**src/rtl/pipe_stage_buf.sv**
```systemverilog
// Pipeline stage with DIR/ack handshakes on both sides and a small FIFO.
// Accepted words are optionally incremented and buffered until consumed.
module pipe_stage_buf #(
  parameter int WIDTH = 8,
  parameter int DEPTH = 4,
  parameter int MODE  = 0,
  parameter int INC   = 1
) (
  input  logic                         clk,
  input  logic                         reset,
  input  logic                         flush,
  input  logic                         DIR,
  input  logic [WIDTH-1:0]             data_in,
  output logic                         ack_prev,
  output logic                         DOR,
  output logic [WIDTH-1:0]             data_out,
  input  logic                         ack_from_next,
  output logic [$clog2(DEPTH+1)-1:0]   level,
  output logic                         full
);

  localparam int AW = (DEPTH > 1) ? $clog2(DEPTH) : 1;
  localparam int LW = $clog2(DEPTH + 1);
  localparam logic [WIDTH-1:0] INC_W = WIDTH'(INC);
  localparam logic [LW-1:0] LVL_MAX = LW'(DEPTH);

  logic [WIDTH-1:0] mem [DEPTH];
  logic [AW-1:0]    wr_ptr;
  logic [AW-1:0]    rd_ptr;
  logic [LW-1:0]    cnt;
  logic             ack_q;

  logic             accept;
  logic             pop;
  logic [WIDTH-1:0] xf;

  // Word transform: wrap-around add, or straight pass-through.
  always_comb begin
    xf = data_in;
    if (MODE == 0) begin
      xf = data_in + INC_W;
    end
  end

  // Handshake qualifiers; the ack cycle itself never accepts.
  always_comb begin
    accept = DIR && !ack_q && (cnt != LVL_MAX) && !flush;
    pop    = (cnt != '0) && ack_from_next && !flush;
  end

  // Storage array; contents need no reset.
  always_ff @(posedge clk) begin
    if (!reset && accept) begin
      mem[wr_ptr] <= xf;
    end
  end

  // Pointers wrap naturally since DEPTH is a power of two.
  always_ff @(posedge clk) begin
    if (reset || flush) begin
      wr_ptr <= '0;
      rd_ptr <= '0;
    end else begin
      if (accept) begin
        wr_ptr <= wr_ptr + AW'(1);
      end
      if (pop) begin
        rd_ptr <= rd_ptr + AW'(1);
      end
    end
  end

  // Occupancy counter; simultaneous accept and pop cancel out.
  always_ff @(posedge clk) begin
    if (reset || flush) begin
      cnt <= '0;
    end else begin
      case ({accept, pop})
        2'b10:   cnt <= cnt + LW'(1);
        2'b01:   cnt <= cnt - LW'(1);
        default: cnt <= cnt;
      endcase
    end
  end

  // One-cycle acknowledge pulse back to the producer.
  always_ff @(posedge clk) begin
    if (reset || flush) begin
      ack_q <= 1'b0;
    end else begin
      ack_q <= accept;
    end
  end

  // Registered status and the gated head word.
  always_comb begin
    ack_prev = ack_q;
    level    = cnt;
    full     = (cnt == LVL_MAX);
    DOR      = (cnt != '0);
    data_out = DOR ? mem[rd_ptr] : '0;
  end

endmodule

```
**config.mk**
```make
export PLATFORM = asap7
export DESIGN_NAME = pipe_stage_buf
export DESIGN_NICKNAME = d
export VERILOG_FILES = /design/src/rtl/pipe_stage_buf.sv
export SDC_FILE = /design/constraint.sdc
export NUM_CORES = 1
export LEC_CHECK = 0
export BUFFER_PORTS_ARGS = -buffer_cell BUFx2_ASAP7_75t_R
export CAP_MARGIN = 30
export CORE_ASPECT_RATIO = 0.75
export CORE_MARGIN = 1
export CORE_UTILIZATION = 50
export CORNER = BC
export CTS_BUF_LIST = BUFx4_ASAP7_75t_R BUFx8_ASAP7_75t_R
export CTS_CLUSTER_DIAMETER = 25
export DETAILED_ROUTE_END_ITERATION = 16
export PLACE_DENSITY_LB_ADDON = 0.2
export SLEW_MARGIN = 20
export SYNTH_ARGS = -nofsm -noshare
export SYNTH_HDL_FRONTEND = slang
export SYNTH_SLANG_ARGS = --single-unit
```
**constraint.sdc**
```tcl
# times in ps, capacitances in fF
create_clock -name clk -period 260 [get_ports clk]
set_input_delay 52 -clock clk [delete_from_list [all_inputs] [get_ports clk]]
set_output_delay 52 -clock clk [all_outputs]
set_load 2 [all_outputs]
```
**asap7_excerpts/config.mk**
```make
# Excerpt of asap7/config.mk
# The design's config.mk overrides what is set with ?=.
export DONT_USE_CELLS          = *x1p*_ASAP7* *xp*_ASAP7*
export DONT_USE_CELLS          += SDF* ICG*
export IO_PLACER_H             ?= M4
export IO_PLACER_V             ?= M5
export MIN_ROUTING_LAYER       ?= M2
export MIN_CLK_ROUTING_LAYER   ?= M4
export MAX_ROUTING_LAYER       ?= M7
```
**asap7_excerpts/tech.lef**
```lef
# Excerpt of asap7/lef/asap7_tech_1x_201209.lef
LAYER M2
  TYPE ROUTING ;
  DIRECTION HORIZONTAL ;
  WIDTH 0.018 ;
  PITCH 0.045 0.036 ;
END M2
LAYER M3
  TYPE ROUTING ;
  DIRECTION VERTICAL ;
  PITCH 0.036 ;
  WIDTH 0.018 ;
END M3
LAYER M4
  TYPE ROUTING ;
  DIRECTION HORIZONTAL ;
  PITCH 0.048 ;
  WIDTH 0.024 ;
END M4
LAYER M5
  TYPE ROUTING ;
  DIRECTION VERTICAL ;
  PITCH 0.048 ;
  WIDTH 0.024 ;
END M5
LAYER M6
  TYPE ROUTING ;
  DIRECTION HORIZONTAL ;
  PITCH 0.064 ;
  WIDTH 0.032 ;
END M6
LAYER M7
  TYPE ROUTING ;
  DIRECTION VERTICAL ;
  PITCH 0.064 ;
  WIDTH 0.032 ;
  TYPE ROUTING ;
  DIRECTION VERTICAL ;
END M7
# Excerpt of asap7/lef/asap7sc7p5t_28_R_1x_220121a.lef
SITE asap7sc7p5t
  CLASS CORE ;
  SIZE 0.054 BY 0.270 ;
END asap7sc7p5t
```
**asap7_excerpts/setRC.tcl**
```tcl
# Excerpt of asap7/setRC.tcl
# Resistance in kohm and capacitance in fF, per um of wire. Final timing uses extracted values instead.
set_layer_rc -layer M2 -resistance 4.62311E-02 -capacitance 1.84542E-01
set_layer_rc -layer M3 -resistance 3.63251E-02 -capacitance 1.53955E-01
set_layer_rc -layer M4 -resistance 2.03083E-02 -capacitance 1.89434E-01
set_layer_rc -layer M5 -resistance 1.93005E-02 -capacitance 1.71593E-01
set_layer_rc -layer M6 -resistance 1.18619E-02 -capacitance 1.76146E-01
set_layer_rc -layer M7 -resistance 1.25311E-02 -capacitance 1.47030E-01
set_wire_rc -signal -resistance 3.23151E-02 -capacitance 1.73323E-01
set_wire_rc -clock -resistance 5.13971E-02 -capacitance 1.44549E-01
```
**asap7_excerpts/cells.lib**
```liberty
/* An excerpt, not the whole library; the values are those that the flow read. It holds, for a
   selection of cell families, the type with the most total area after synthesis of run 1. It also
   covers part of the worst setup path after synthesis of run 1. Some of that path's arcs have their
   delay table, with only the index points near the path's slews and loads. Of an arc's conditions,
   only those that set its delay on the path are kept. The other tables are samples, cut to their
   first index points. Units and nominal conditions, the same in each file, are given once. Other
   cells, attributes and tables are omitted. */
/* asap7/lib/NLDM/asap7sc7p5t_AO_RVT_FF_nldm_211120.lib.gz */
library (asap7sc7p5t_AO_RVT_FF_nldm_211120) {
  delay_model : table_lookup;
  capacitive_load_unit (1,ff);
  leakage_power_unit : "1pW";
  time_unit : "1ps";
  voltage_unit : "1V";
  input_threshold_pct_fall : 50;
  input_threshold_pct_rise : 50;
  nom_temperature : 0;
  nom_voltage : 0.77;
  output_threshold_pct_fall : 50;
  output_threshold_pct_rise : 50;
  slew_lower_threshold_pct_fall : 10;
  slew_lower_threshold_pct_rise : 10;
  slew_upper_threshold_pct_fall : 90;
  slew_upper_threshold_pct_rise : 90;
  operating_conditions (PVT_0P77V_0C) {
    process : 1;
    temperature : 0;
    voltage : 0.77;
  }
  cell (AOI21x1_ASAP7_75t_R) {
    area : 0.11664;
    leakage_power () {
      value : 80.7926;
    }
    pin (Y) {
      direction : output;
      function : "(!A1 * !B) + (!A2 * !B)";
    }
    pin (A1) {
      direction : input;
      capacitance : 1.23979;
    }
    pin (A2) {
      direction : input;
      capacitance : 1.08977;
    }
    pin (B) {
      direction : input;
      capacitance : 1.24162;
    }
  }
}
/* asap7/lib/NLDM/asap7sc7p5t_INVBUF_RVT_FF_nldm_220122.lib.gz */
library (asap7sc7p5t_INVBUF_RVT_FF_nldm_211120) {
  lu_table_template (delay_template_7x7_x1) {
    variable_1 : input_net_transition;
    variable_2 : total_output_net_capacitance;
  }
  cell (BUFx3_ASAP7_75t_R) {
    area : 0.08748;
    pin (Y) {
      direction : output;
      function : "A";
      timing () {
        related_pin : "A";
        timing_sense : positive_unate;
        timing_type : combinational;
        cell_rise (delay_template_7x7_x1) {
          index_1 ("5, 10");
          index_2 ("5.76, 11.52");
          values ( \
            "16.1685, 21.4832", \
            "17.6644, 22.9715" \
          );
        }
      }
    }
    pin (A) {
      direction : input;
      capacitance : 0.693513;
    }
  }
}
/* asap7/lib/NLDM/asap7sc7p5t_OA_RVT_FF_nldm_211120.lib.gz */
library (asap7sc7p5t_OA_RVT_FF_nldm_211120) {
  lu_table_template (delay_template_7x7_x1) {
    variable_1 : input_net_transition;
    variable_2 : total_output_net_capacitance;
  }
  cell (OA21x2_ASAP7_75t_R) {
    area : 0.10206;
    leakage_power () {
      value : 118.393;
    }
    pin (Y) {
      direction : output;
      function : "(A1 * B) + (A2 * B)";
      timing () {
        related_pin : "B";
        timing_sense : positive_unate;
        timing_type : combinational;
        when : "(A1 * !A2)";
        cell_rise (delay_template_7x7_x1) {
          index_1 ("10, 20");
          index_2 ("1.44, 2.88");
          values ( \
            "17.1387, 19.688", \
            "18.9316, 21.4773" \
          );
        }
      }
    }
    pin (A1) {
      direction : input;
      capacitance : 0.618357;
    }
    pin (A2) {
      direction : input;
      capacitance : 0.64849;
    }
    pin (B) {
      direction : input;
      capacitance : 0.636321;
    }
  }
}
/* asap7/lib/NLDM/asap7sc7p5t_SIMPLE_RVT_FF_nldm_211120.lib.gz */
library (asap7sc7p5t_SIMPLE_RVT_FF_nldm_250407) {
  lu_table_template (delay_template_7x7) {
    variable_1 : input_net_transition;
    variable_2 : total_output_net_capacitance;
  }
  power_lut_template (power_template_7x7) {
    variable_1 : input_transition_time;
    variable_2 : total_output_net_capacitance;
  }
  cell (AND2x2_ASAP7_75t_R) {
    area : 0.08748;
    cell_leakage_power : 91.3895;
    leakage_power () {
      value : 91.3895;
    }
    pin (Y) {
      direction : output;
      function : "(A * B)";
    }
    pin (A) {
      direction : input;
      capacitance : 0.565527;
    }
    pin (B) {
      direction : input;
      capacitance : 0.577011;
    }
  }
  cell (AND4x1_ASAP7_75t_R) {
    area : 0.10206;
    pin (Y) {
      direction : output;
      function : "(A * B * C * D)";
      timing () {
        related_pin : "A";
        timing_sense : positive_unate;
        timing_type : combinational;
        cell_rise (delay_template_7x7) {
          index_1 ("10, 20");
          index_2 ("1.44, 2.88");
          values ( \
            "23.0759, 27.9072", \
            "25.654, 30.4707" \
          );
        }
      }
      timing () {
        related_pin : "D";
        timing_sense : positive_unate;
        timing_type : combinational;
        cell_rise (delay_template_7x7) {
          index_1 ("20, 40, 80");
          index_2 ("0.72, 1.44");
          values ( \
            "23.1777, 26.0617", \
            "24.6138, 27.5692", \
            "26.7493, 29.7651" \
          );
        }
      }
    }
    pin (A) {
      direction : input;
      capacitance : 0.65759;
    }
    pin (B) {
      direction : input;
      capacitance : 0.613859;
    }
    pin (C) {
      direction : input;
      capacitance : 0.612111;
    }
    pin (D) {
      direction : input;
      capacitance : 0.630056;
    }
  }
  cell (NAND2x1_ASAP7_75t_R) {
    area : 0.08748;
    cell_leakage_power : 73.0228;
    leakage_power () {
      value : 73.0228;
    }
    pin (Y) {
      direction : output;
      function : "(!A) + (!B)";
      timing () {
        related_pin : "A";
        timing_sense : negative_unate;
        timing_type : combinational;
        cell_rise (delay_template_7x7) {
          index_1 ("5, 10, 20");
          index_2 ("0.72, 1.44");
          values ( \
            "7.75494, 9.7572", \
            "9.39398, 11.4082", \
            "12.2943, 14.6909" \
          );
        }
      }
      internal_power () {
        related_pin : "B";
        rise_power (power_template_7x7) {
          index_1 ("5, 10, 20");
          index_2 ("0.72, 1.44");
          values ( \
            "0.258992, 0.283162", \
            "0.236216, 0.257186", \
            "0.228164, 0.240709" \
          );
        }
      }
    }
    pin (A) {
      direction : input;
      capacitance : 1.07898;
    }
    pin (B) {
      direction : input;
      capacitance : 1.08055;
    }
  }
  cell (XNOR2x2_ASAP7_75t_R) {
    area : 0.16038;
    pin (Y) {
      direction : output;
      function : "(A * B) + (!A * !B)";
      timing () {
        related_pin : "B";
        timing_sense : negative_unate;
        timing_type : combinational;
        when : "!A";
        cell_fall (delay_template_7x7) {
          index_1 ("5, 10, 20, 40");
          index_2 ("2.88, 5.76, 11.52");
          values ( \
            "27.1547, 31.4057, 38.8004", \
            "28.3497, 32.6001, 39.9901", \
            "30.2613, 34.5213, 41.9206", \
            "32.8804, 37.1038, 44.4967" \
          );
        }
      }
    }
    pin (A) {
      direction : input;
      capacitance : 1.08224;
    }
    pin (B) {
      direction : input;
      capacitance : 1.01434;
    }
  }
}
/* asap7/lib/NLDM/asap7sc7p5t_SEQ_RVT_FF_nldm_220123.lib */
library (asap7sc7p5t_SEQ_RVT_FF_nldm_220123) {
  power_lut_template (passive_power_template_7x1) {
    variable_1 : input_transition_time;
  }
  cell (DFFHQNx1_ASAP7_75t_R) {
    area : 0.2916;
    leakage_power () {
      value : 150.698;
    }
    pin (QN) {
      direction : output;
      function : "IQN";
    }
    pin (CLK) {
      direction : input;
      capacitance : 0.52201;
      internal_power () {
        when : "(!D * !QN)";
        fall_power (passive_power_template_7x1) {
          index_1 ("5, 10");
          values ( \
            "0.729938, 0.724046" \
          );
        }
      }
    }
    pin (D) {
      direction : input;
      capacitance : 0.62135;
    }
    ff (IQN,IQNN) {
      clocked_on : "CLK";
      next_state : "!D";
    }
  }
}
```
Use of the excerpt's cells after synthesis of run 1 --
Cells by type:
- DFFHQNx1 | count 42, total area 12.247 µm²
- NAND2x1 | count 35, total area 3.062 µm²
- OA21x2 | count 26, total area 2.654 µm²
- AOI21x1 | count 16, total area 1.866 µm²
- AND2x2 | count 21, total area 1.837 µm²
- XNOR2x2 | count 9, total area 1.443 µm²
- AND4x1 | count 5, total area 0.510 µm²
- BUFx3 | count 4, total area 0.350 µm²
- other types (22) | count 83, total area 7.859 µm²
- total | count 241, total area 31.828 µm²

Cell delays on the worst setup path before layout of run 1 --
OpenSTA, ideal clock, no wires.
Start of the path: kind in2reg, arrival at the input port 52.0 ps
Arcs:
- BUFx3 | arc A->Y, transitions rise->rise, input transition 0.0 ps, load 6.23 fF, cell delay 15.1 ps, output arrival 67.1 ps
- AND4x1 | arc A->Y, transitions rise->rise, input transition 15.5 ps, load 2.87 fF, cell delay 29.3 ps, output arrival 96.4 ps
- AND4x1 | arc D->Y, transitions rise->rise, input transition 22.9 ps, load 1.01 fF, cell delay 24.6 ps, output arrival 120.9 ps
- XNOR2x2 | arc B->Y, transitions rise->fall, input transition 12.3 ps, load 3.73 fF, cell delay 30.0 ps, output arrival 151.0 ps
- NAND2x1 | arc A->Y, transitions fall->rise, input transition 14.2 ps, load 0.64 fF, cell delay 10.4 ps, output arrival 161.4 ps
- OA21x2 | arc B->Y, transitions rise->rise, input transition 10.9 ps, load 0.62 fF, cell delay 15.8 ps, output arrival 177.2 ps
At the end point: data arrival time 177.2 ps, data required time 245.0 ps, path slack 67.7 ps

==> Flow_metrics.wiki, run 1 <==
{| class="wikitable"
! Metric !! Value
|-
| Outcome || completed
|-
| Number of distinct standard cells referenced by the synthesized netlist || 30
|-
| Logic pwr share || between 10% and 20%
|-
| Cell at the root of the clock tree || BUFx4_ASAP7_75t_R
|-
| Classification of the worst-slack hold path || primary input to flop
|-
| CP endpoint kind || primary output
|-
| Antenna-violating nets left || 0
|-
| Standard-cell rows || 25
|-
| Cts hold-fix bufs || 0
|-
| Width of the die || about 11 µm
|-
| Global Route Usage Sum || around 6.7%
|-
| Detailed-route wire length per cell || between 1.5 and 2 µm
|-
| Area growth from synthesis to layout || 8.61%
|-
| Final hold violations || 0
|-
| Crit path time final || roughly 250 ps
|-
| Weighted congestion reported at the end of routability-driven placement || 0.531
|-
| Max-Cap Viols || 0
|-
| Resized cells post-CTS || 0
|-
| Relative max-transition margin || ~70%
|-
| Overall routed net length || around 530 µm
|-
| TritonCTS clock tree || done
|-
| Biggest area consumer among synthesized cells || DFFHQNx1_ASAP7_75t_R
|-
| Setup TNS || 0 ps
|-
| Count of input and output buffers || 26
|-
| Placed wire-length estimate after detailed placement || between 300 and 400 µm
|-
| Synthesized Nets || 254
|-
| Number of max-slew violations in the final report || 0
|-
| Arrival time worst endpoint || roughly 200 ps
|-
| Global-route wire length before repair || a little over 800 µm
|-
| Most common library cell in the layout ignoring fill and taps || DFFHQNx1_ASAP7_75t_R
|-
| Power Total || 0.000526 W
|-
| CTS H-Tree Depth || 2
|-
| Number of CTS-inserted buffers || 5
|-
| First-pass iteration count of the detailed router || 4
|-
| Post-route DRC violation count || 0
|-
| Die height || ~9 µm
|-
| Number of setup buffers added after CTS || 0
|-
| Drt first-iter violations || slightly below 60
|-
| Fraction of power spent switching nets || between 20% and 30%
|-
| Die Outline Area || 99.9 µm²
|-
| CP Max Fanout || 32
|-
| Number of setup violations in the final report || 0
|-
| Power density normalized to cell area || between 15000 and 20000 nW/µm²
|-
| Actual transition at the worst max-transition pin || between 90 and 100 ps
|-
| Fraction of post-synthesis cell area in the top cell type by area || between 30% and 40%
|-
| Clock Skews || between 2 and 2.5 ps
|-
| Commonest non-fill, non-tap cells in the layout || DFFHQNx1_ASAP7_75t_R (42), NAND2x1_ASAP7_75t_R (35), OA21x2_ASAP7_75t_R (26), BUFx2_ASAP7_75t_R (26), INVx1_ASAP7_75t_R (24)
|-
| Initial Util || approximately half
|-
| Internal || between 0.0003 and 0.0004 W
|-
| Cell area after synthesis || 31.8 µm²
|-
| Sw power || between 0.0001 and 0.00015 W
|-
| Worst-case vdd ir drop || about 4.2 mV
|-
| Sequential-to-total area share from yosys stat || approximately two fifths
|-
| Core region area || 62.0 µm²
|-
| Boundary pin count || 27
|-
| Share of power burned in the clock network || 29.0%
|-
| Clock input transition at the sequential cells of the worst setup and hold paths || ~18 ps
|-
| Synthesis Warnings || 1
|-
| Fraction of final layout cells sized beyond drive strength 1 || 45.6%
|-
| Vias in the first global route || 1788
|-
| Number of nets in the layout || between 200 and 300
|-
| Req. time, crit path || roughly 210 ps
|-
| Leak Pwr || 24.4 nW
|-
| Count of clock tree sinks || 42
|-
| Critical path class || flop to primary output
|-
| Unrepaired setup endpoints after global routing || false
|-
| Achievable frequency || roughly 4 GHz
|-
| Grt total ovfl || 0
|-
| Insertion delay of the later-clocked pin in the worst-skew pair || 42 ps
|-
| Number of vias after detailed routing || roughly 2000
|-
| Synth top area cells || DFFHQNx1_ASAP7_75t_R (38%), NAND2x1_ASAP7_75t_R (9.6%), OA21x2_ASAP7_75t_R (8.3%)
|-
| Count of filler cells inserted in the layout || around 360
|-
| Largest net degree at the start of global routing || 33
|-
| Diodes inserted || 0
|-
| Number of buffers on the longest clock path || 2
|-
| Period utilization || a little over nine tenths
|-
| Per-instance average area after synthesis || ~0.13 µm²
|-
| Kind of launch point of the worst setup path || flop
|-
| Cell count after synthesis || 241
|-
| Flip-flop and latch count after synthesis || between 40 and 50
|-
| Vias per cell || ~6.5
|-
| Sequential Power Share || approximately 54%
|}
cell usage after synthesis, drive strengths merged:
library cell / number
OA211: 17
NOR2: 3
AND4: 6
AND3: 8
OR5: 2
OA21: 26
XNOR2: 9
NAND2: 35
OR4: 3
DFFHQN: 42
OR3: 5
AOI211: 1
OR2: 2
OAI21: 1
AO21: 1
XOR2: 2
AND2: 22
AO211: 1
AOI21: 16
INV: 25
BUF: 14
registers in the layout, summed over array words and instances (netlist names), named ones only:
register,cells
mem,32
level,3
rd_ptr,2
wr_ptr,2
ack_prev,1
layout make-up:
| type | instances | area (µm²) | area share [%] |
|---|---|---|---|
| Multi-Input combinational cell | 160 | 16.8 | 48.5 |
| Sequential cell | 42 | 12.2 | 35.4 |
| Timing Repair Buffer | 28 | 2.07 | 5.99 |
| Tap cell | 50 | 1.46 | 4.22 |
| Inverter | 25 | 1.17 | 3.37 |
| Clock buffer | 7 | 0.787 | 2.28 |
| Clock inverter | 1 | 0.0583 | 0.169 |
critical path, cell delays in order (launching register included):
cell,delay [ps]
DFFHQNx1_ASAP7_75t_R,38
BUFx3_ASAP7_75t_R,35
NAND2x1_ASAP7_75t_R,14
OA211x2_ASAP7_75t_R,29
OA21x2_ASAP7_75t_R,16
BUFx2_ASAP7_75t_R,15
path summary, 6_finish.rpt:
kind	from	end	slack, ps	cells after the start
setup / recovery	flop	data_out[3]	10	5
hold / removal	reset	ack_prev	23	2
setup reg to reg	level[2]	mem[2][6]	54	5
hold reg to reg	mem[3][0]	mem[3][0]	37	1
layer usage:
layer | vias up | GRT usage [%] | wire (µm)
M6 | 0 | 0 | 0
M7 | - | 0 | 0
M4 | 19 | 2.19 | 42
M1 | 844 | - | -
M5 | 0 | 2.19 | 17
M3 | 93 | 10.1 | 204
M2 | 1083 | 18.6 | 264
stage by stage:
step / cells / cell area [µm²] / setup slack (ps) / utilization [%] / hold WS, ps
floorplan: 241 / 31.8 / 67.7 / - / 35.1
global placement: 305 / 33.7 / 50.4 / 54.4 / 36.5
detailed placement: 305 / 33.7 / 48.9 / 54.4 / 36.6
CTS: 313 / 34.6 / 10.4 / 55.8 / 23.3
global route: 313 / 34.6 / 2.24 / 55.8 / 22.8
finish: 313 / 34.6 / 9.52 / 55.8 / 23.2
logic make-up after synthesis:
kind of cell           Yosys count  synth area share (%)
XOR/XNOR                        11                  5.54
AO/OA/AOI/OAI                   63                  22.4
buffers and inverters           39                  8.80
flip-flops                      42                  38.5
AND/OR/NAND/NOR                 86                  24.8
power groups by stage:
stage	Clock (W)	Combinational (W)	Sequential (W)
floorplan	0	0.0000783	0.000292
global placement	0	0.0000892	0.000293
detailed placement	0	0.0000902	0.000293
CTS	0.000154	0.0000904	0.000284
global route	0.000161	0.0000940	0.000284
finish	0.000153	0.0000901	0.000283
No activity file was read; power rests on OpenSTA's default activity.
==> inputs of run 2 (changes only) <==
--- a/config.mk
+++ b/config.mk
@@ -15,6 +15,7 @@
 export CTS_CLUSTER_DIAMETER = 25
 export DETAILED_ROUTE_END_ITERATION = 16
 export PLACE_DENSITY_LB_ADDON = 0.2
+export SETUP_SLACK_MARGIN = 50.0
 export SLEW_MARGIN = 20
 export SYNTH_ARGS = -nofsm -noshare
 export SYNTH_HDL_FRONTEND = slang
==> run 2 against run 1 <==
Compared with the run above:
- sequential power about the same
- combinational power increased by 2.3%
- design area increased by 3.6%
- first-iteration DRC count increased by 37%
- setup slack improved by 16 ps
- count of clock-buffer cells in the layout unchanged
- cell count increased by 2.6%
- maximum frequency increased by 6.8%
- largest cell class unchanged
- largest power group unchanged
==> Flow_metrics.wiki, run 2 (same netlist as run 1, synthesis figures left out) <==
{| class="wikitable"
! Metric !! Value
|-
| Outcome || completed
|-
| M4 usage || 2.19% (unchanged)
|-
| Arrival time worst endpoint || 183 ps (-16 ps)
|-
| Initial Util || 51.4% (unchanged)
|-
| CTS H-Tree Depth || 2 (unchanged)
|-
| Setup WS pre-CTS || 48.9 ps (unchanged)
|-
| Post-route DRC violation count || 0 (unchanged)
|-
| Classification of the worst-slack hold path || primary input to flop
|-
| Diodes inserted || 0 (unchanged)
|-
| Cts hold-fix bufs || 0 (unchanged)
|-
| Count of clock tree sinks || 42 (unchanged)
|-
| CP Max Fanout || 8 (-75%)
|-
| Worst-case vdd ir drop || 4.26 mV (+0.24%)
|-
| Boundary pin count || 27 (unchanged)
|-
| Antenna-violating nets left || 0 (unchanged)
|-
| Commonest non-fill, non-tap cells in the layout || DFFHQNx1_ASAP7_75t_R (37), NAND2x1_ASAP7_75t_R (35), OA21x2_ASAP7_75t_R (26), INVx1_ASAP7_75t_R (22), AND2x2_ASAP7_75t_R (21)
|-
| Unrepaired setup endpoints after global routing || true
|-
| TritonCTS clock tree || done
|-
| Routing usage on M2 || 18.7% (+0.18 points)
|-
| Overall routed net length || 553 µm (+4.5%)
|-
| Max-Cap Viols || 0 (unchanged)
|-
| Number of setup violations in the final report || 0 (unchanged)
|-
| Die height || 8.91 µm (unchanged)
|-
| Area growth from synthesis to layout || 12.6%
|-
| Grt total ovfl || 0 (unchanged)
|-
| Number of CTS-inserted buffers || 5 (unchanged)
|-
| Kind of launch point of the worst setup path || flop
|-
| Utilization of the core after routing || 57.8% (+2.0 points)
|-
| Largest net degree at the start of global routing || 33 (unchanged)
|-
| Core region area || 62.0 µm² (unchanged)
|-
| Vias per cell || 6.50 (-0.20%)
|-
| Number of max-slew violations in the final report || 0 (unchanged)
|-
| M4 Wirelength || 53 µm (+26%)
|-
| Flip-flop count of the largest register, all copies and words added || 32 (unchanged)
|-
| Fraction of power spent switching nets || 24.9% (about the same)
|-
| Total buffers and inverters traversed by the critical path || 2 (unchanged)
|-
| Most common library cell in the layout ignoring fill and taps || DFFHQNx1_ASAP7_75t_R
|-
| Sw power || 0.000131 W (+0.44%)
|-
| Largest register by flop count || mem
|-
| Vias in the first global route || 1788 (unchanged)
|-
| Routed length on M2 || 266 µm (+0.76%)
|-
| Relative max-transition margin || 78.7% (+8.2 points)
|-
| Standard-cell rows || 25 (unchanged)
|-
| Final hold violations || 0 (unchanged)
|-
| Setup TNS || 0 ps (unchanged)
|-
| Internal || 0.000397 W (+0.39%)
|-
| Global-route wire length before repair || 833 µm (+0.48%)
|-
| Clock Skews || 2.52 ps (+0.0938 ps)
|-
| Global Route Usage Sum || 6.73% (+0.036 points)
|-
| Req. time, crit path || 208 ps (about the same)
|-
| Cell at the root of the clock tree || BUFx4_ASAP7_75t_R
|-
| Fraction of final layout cells sized beyond drive strength 1 || 50.2% (+4.6 points)
|-
| Achievable frequency || 4.26 GHz (+6.8%)
|-
| Count of input and output buffers || 26 (unchanged)
|-
| Period utilization || 90.2% (-6.1 points)
|-
| Placed wire-length estimate after detailed placement || 391 µm (unchanged)
|-
| Critical path class || flop to primary output
|-
| CP top delay family || flip-flops
|-
| GRT busiest layer || M2
|-
| Reg2Reg Setup Slack || 52 ps (about the same)
|-
| Logic pwr share || 17.5% (+0.4 points)
|-
| Largest stage delay on the critical path || 53 ps (+15 ps)
|-
| Number of nets in the layout || 283 (+2.9%)
|-
| M3 WL post-DR || 216 µm (+5.9%)
|-
| Detailed-route wire length per cell || 1.72 µm (+1.9%)
|-
| Power density normalized to cell area || 14700 nW/µm² (-3.1%)
|-
| Share of power burned in the clock network || 28.9% (about the same)
|-
| Critical-path top delay cell || DFFHQNx2_ASAP7_75t_R
|-
| Weighted congestion reported at the end of routability-driven placement || 0.531 (unchanged)
|-
| First-pass iteration count of the detailed router || 4 (unchanged)
|-
| Crit path time final || 234 ps (-16.0 ps)
|-
| Die Outline Area || 99.9 µm² (unchanged)
|-
| Leak Pwr || 27.1 nW (+11%)
|-
| Critical Path, Cell by Cell || BUFx6f > NAND2x1 > OA211x2 > OA21x2 > BUFx3
|-
| Actual transition at the worst max-transition pin || 68.1 ps (-26.3 ps)
|-
| Width of the die || 11.2 µm (unchanged)
|-
| M3 Resource Use GR || 10.1% (unchanged)
|-
| Power Total || 0.000528 W (+0.40%)
|-
| Drt first-iter violations || 81 (+37%)
|-
| Insertion delay of the later-clocked pin in the worst-skew pair || 42 ps (about the same)
|-
| CP endpoint kind || primary output
|-
| Clock input transition at the sequential cells of the worst setup and hold paths || 18 ps (about the same)
|-
| Count of filler cells inserted in the layout || 344 (-3.9%)
|-
| Fin worst setup slack || 25.5 ps (+16.0 ps)
|-
| Number of vias after detailed routing || 2087 (+2.4%)
|-
| Sequential Power Share || 53.6% (-0.3 points)
|-
| Number of buffers on the longest clock path || 2 (unchanged)
|}
## run 2: changes by cell type in the layout (fill, tap and decap cells not counted), sizes merged
cell / change
BUF: +8
## run 2: area by class of cell
type	instances	area, µm²	share of cell area (%)
multi-input cells	160	16.8	46.9
clock buffers	7	0.787	2.20
flip-flops and latches	42	12.3	34.4
repair buffers	36	3.21	8.95
inverters	25	1.20	3.34
well taps	50	1.46	4.07
clock inverters	1	0.0583	0.163
## run 2: through the flow
step,cell area [µm²],cells,hold slack [ps]
global route,35.8,321,22.8
CTS,35.0,315,23.3
global placement,33.7,305,36.5
detailed placement,33.7,305,36.6
floorplan,31.8,241,35.1
finish,35.8,321,22.8
## run 2: worst reg2reg max path: cells and delay by family, from the launching register on
family	cells	stage delay (ps)
buffers and inverters	1	18
AND/OR/NAND/NOR	3	92
flip-flops	1	48
AO/OA/AOI/OAI	2	40
## run 2: final timing paths
| path | from | end | cells after the start |
|---|---|---|---|
| worst max-delay path | flop | data_out[6] | 5 |
| worst min-delay path | reset | ack_prev | 2 |
| worst max register to register | level[1] | mem[0][4] | 6 |
| worst min register to register | mem[3][0] | mem[3][0] | 1 |
## run 2: what timing repair did
action,in CTS,in global routing
setup endpoints to repair,9,13
gates resized for setup,11,13
setup buffers,2,4
cloned,0,2
pin swaps,0,3
## run 2: per-layer routing
metal  part of all wire [%]  up-vias
M6                        0        0
M7                        0        -
M4                      9.6       17
M3                       39      108
M2                       48     1102
M1                        -      860
M5                      2.9        0
## run 2: power by group through the flow
stage | registers, W | logic (W) | clock network (W)
6_report | 0.000283 | 0.0000922 | 0.000153
2_1_floorplan | 0.000292 | 0.0000783 | 0
4_1_cts | 0.000284 | 0.0000907 | 0.000154
3_5_place_dp | 0.000293 | 0.0000902 | 0
3_3_place_gp | 0.000293 | 0.0000892 | 0
5_1_grt | 0.000284 | 0.0000961 | 0.000161
==> inputs of run 3 (changes only) <==
==> constraint.sdc (replaced) <==
# times in ps, capacitances in fF
create_clock -name clk -period 290 [get_ports clk]
set_input_delay 58 -clock clk [delete_from_list [all_inputs] [get_ports clk]]
set_output_delay 58 -clock clk [all_outputs]
set_load 2 [all_outputs]
==> run 3 against run 2 <==
Compared with the run above:
- global-route usage grew 0.064 points
- die area unchanged
- critical endpoint is now data_out[2]
- critical path depth unchanged
- largest cell class unchanged
- non-clock buffer count down 6
==> Flow_metrics.wiki, run 3 (same netlist as run 1, synthesis figures left out) <==
{| class="wikitable"
! Metric !! Value
|-
| Outcome || completed
|-
| Unrepaired setup endpoints after global routing || true
|-
| Most common library cell in the layout ignoring fill and taps || DFFHQNx1_ASAP7_75t_R
|-
| Die Outline Area || 99.9 µm² (unchanged)
|-
| Diodes inserted || 0 (unchanged)
|-
| Final hold slack || 29.3 ps (+6.51 ps)
|-
| Placed wire-length estimate after detailed placement || 387 µm (-1.0%)
|-
| Die height || 8.91 µm (unchanged)
|-
| Post-layout instance count excluding filler cells || 315 (-1.9%)
|-
| Grt total ovfl || 0 (unchanged)
|-
| CP Max Fanout || 8 (unchanged)
|-
| Largest register by flop count || mem
|-
| M4 Wirelength || 52 µm (-1.9%)
|-
| Area growth from synthesis to layout || 10.7%
|-
| Kind of launch point of the worst setup path || flop
|-
| Global-route wire length before repair || 851 µm (+2.2%)
|-
| Global Route Usage Sum || 6.80% (+0.064 points)
|-
| Instance count after placement with tap cells included || 304 (-0.33%)
|-
| Setup WS pre-CTS || 74.1 ps (+25.2 ps)
|-
| CP endpoint kind || primary output
|-
| Weighted congestion reported at the end of routability-driven placement || 0.547 (+3.0%)
|-
| Clock input transition at the sequential cells of the worst setup and hold paths || 19 ps (about the same)
|-
| Standard-cell rows || 25 (unchanged)
|-
| Drt first-iter violations || 83 (+2.5%)
|-
| Number of vias after detailed routing || 2097 (+0.48%)
|-
| Top routing layer in use || M5
|-
| Actual transition at the worst max-transition pin || 94.0 ps (+25.9 ps)
|-
| Number of max-slew violations in the final report || 0 (unchanged)
|-
| Boundary pin count || 27 (unchanged)
|-
| Detailed-route wire length per cell || 1.73 µm (+0.43%)
|-
| Max-Cap Viols || 0 (unchanged)
|-
| Number of CTS-inserted buffers || 5 (unchanged)
|-
| Antenna-violating nets left || 0 (unchanged)
|-
| Fraction of final layout cells sized beyond drive strength 1 || 48.7% (-1.5 points)
|-
| M3 WL post-DR || 216 µm (unchanged)
|-
| Post-route DRC violation count || 0 (unchanged)
|-
| Relative max-transition margin || 70.6% (-8.1 points)
|-
| Final hold violations || 0 (unchanged)
|-
| Routed length on M2 || 261 µm (-1.9%)
|-
| Core region area || 62.0 µm² (unchanged)
|-
| Insertion delay of the later-clocked pin in the worst-skew pair || 42 ps (about the same)
|-
| Power density normalized to cell area || 13400 nW/µm² (-9.1%)
|-
| Width of the die || 11.2 µm (unchanged)
|-
| Crit path time final || between 200 and 250 ps
|-
| Count of input and output buffers || 26 (unchanged)
|-
| Period utilization || a little over four fifths
|-
| Req. time, crit path || 232 ps (+24 ps)
|-
| Clock Skews || 2.46 ps (-0.0608 ps)
|-
| Achievable frequency || between 4 and 5 GHz
|-
| Initial Util || 51.4% (unchanged)
|-
| Setup TNS || 0 ps (unchanged)
|-
| Commonest non-fill, non-tap cells in the layout || DFFHQNx1_ASAP7_75t_R (37), NAND2x1_ASAP7_75t_R (35), OA21x2_ASAP7_75t_R (26), INVx1_ASAP7_75t_R (22), AND2x2_ASAP7_75t_R (21)
|-
| Critical path class || flop to primary output
|-
| Arrival time worst endpoint || 184 ps (about the same)
|-
| Worst-case vdd ir drop || 3.23 mV (-24%)
|-
| Classification of the worst-slack hold path || primary input to flop
|-
| Number of setup violations in the final report || 0 (unchanged)
|-
| Flip-flop count of the largest register, all copies and words added || 32 (unchanged)
|-
| Cell at the root of the clock tree || BUFx4_ASAP7_75t_R
|-
| TritonCTS clock tree || done
|-
| Number of nets in the layout || 277 (-2.1%)
|-
| Number of buffers on the longest clock path || 2 (unchanged)
|-
| Overall routed net length || 545 µm (-1.4%)
|-
| CTS H-Tree Depth || 2 (unchanged)
|-
| Vias in the first global route || 1845 (+3.2%)
|-
| First-pass iteration count of the detailed router || 3 (-1)
|-
| Leak Pwr || 26.0 nW (-4.0%)
|-
| Count of filler cells inserted in the layout || 339 (-1.5%)
|-
| Count of clock tree sinks || 42 (unchanged)
|-
| Vias per cell || 6.66 (+2.4%)
|-
| Fin worst setup slack || 48.4 ps (+22.9 ps)
|-
| Cts hold-fix bufs || 0 (unchanged)
|-
| Largest net degree at the start of global routing || 33 (unchanged)
|}
==> run 3: cell types whose count changed in the layout (fill, tap and decap cells not counted) <==
cell                change
AND4x1_ASAP7_75t_R      +1
BUFx6f_ASAP7_75t_R      -1
AND4x2_ASAP7_75t_R      -1
BUFx3_ASAP7_75t_R       -5
==> run 3: through the flow <==
stage	total power [W]	utilization (%)	area, µm²
2_1_floorplan	0.000332	-	31.8
3_3_place_gp	0.000342	54.3	33.6
3_5_place_dp	0.000343	54.3	33.6
4_1_cts	0.000473	56.0	34.7
5_1_grt	0.000483	56.8	35.2
6_report	0.000472	56.8	35.2
==> run 3: final cells by class <==
class | count | area (µm²) | share of cell area (%)
inverters | 25 | 1.20 | 3.39
repair buffers | 30 | 2.62 | 7.45
well taps | 50 | 1.46 | 4.14
clock inverters | 1 | 0.0583 | 0.166
multi-input cells | 160 | 16.8 | 47.6
clock buffers | 7 | 0.787 | 2.24
flip-flops and latches | 42 | 12.3 | 35.0
==> run 3: worst paths after layout <==
kind,slack (ps),depth (start not counted),from,endpoint
min,29,2,reset,ack_prev
max,48,5,flop,data_out[2]
min reg2reg,37,1,mem[3][0],mem[3][0]
max reg2reg,84,6,level[2],mem[2][6]
==> run 3: power breakdown <==
group,internal (W),switching [W],total [W],leakage (nW)
logic,0.0000466,0.0000345,0.0000812,18.7
registers,0.000242,0.0000118,0.000254,6.65
clock network,0.0000661,0.0000707,0.000137,0.641
total,0.000355,0.000117,0.000472,26.0
==> run 3: routing by layer <==
| metal | vias up | global-route usage [%] |
|---|---|---|
| M1 | 848 | - |
| M2 | 1111 | 18.0 |
| M3 | 117 | 11.0 |
| M4 | 21 | 2.27 |
| M5 | 0 | 2.07 |
| M6 | 0 | 0 |
| M7 | - | 0 |
==> run 3: repair_timing <==
action / 4_1_cts / 5_1_grt
pin swaps: 0 / 2
setup endpoints to repair: 8 / 8
setup buffers: 1 / 0
resized for setup: 8 / 15
gates cloned: 0 / 2
==> run 3: worst max-delay path: stages, from the launching register on <==
cell,delay [ps]
DFFHQNx2_ASAP7_75t_R,54
BUFx12f_ASAP7_75t_R,18
NAND2x1_ASAP7_75t_R,9
OA211x2_ASAP7_75t_R,26
OA21x2_ASAP7_75t_R,17
BUFx2_ASAP7_75t_R,15
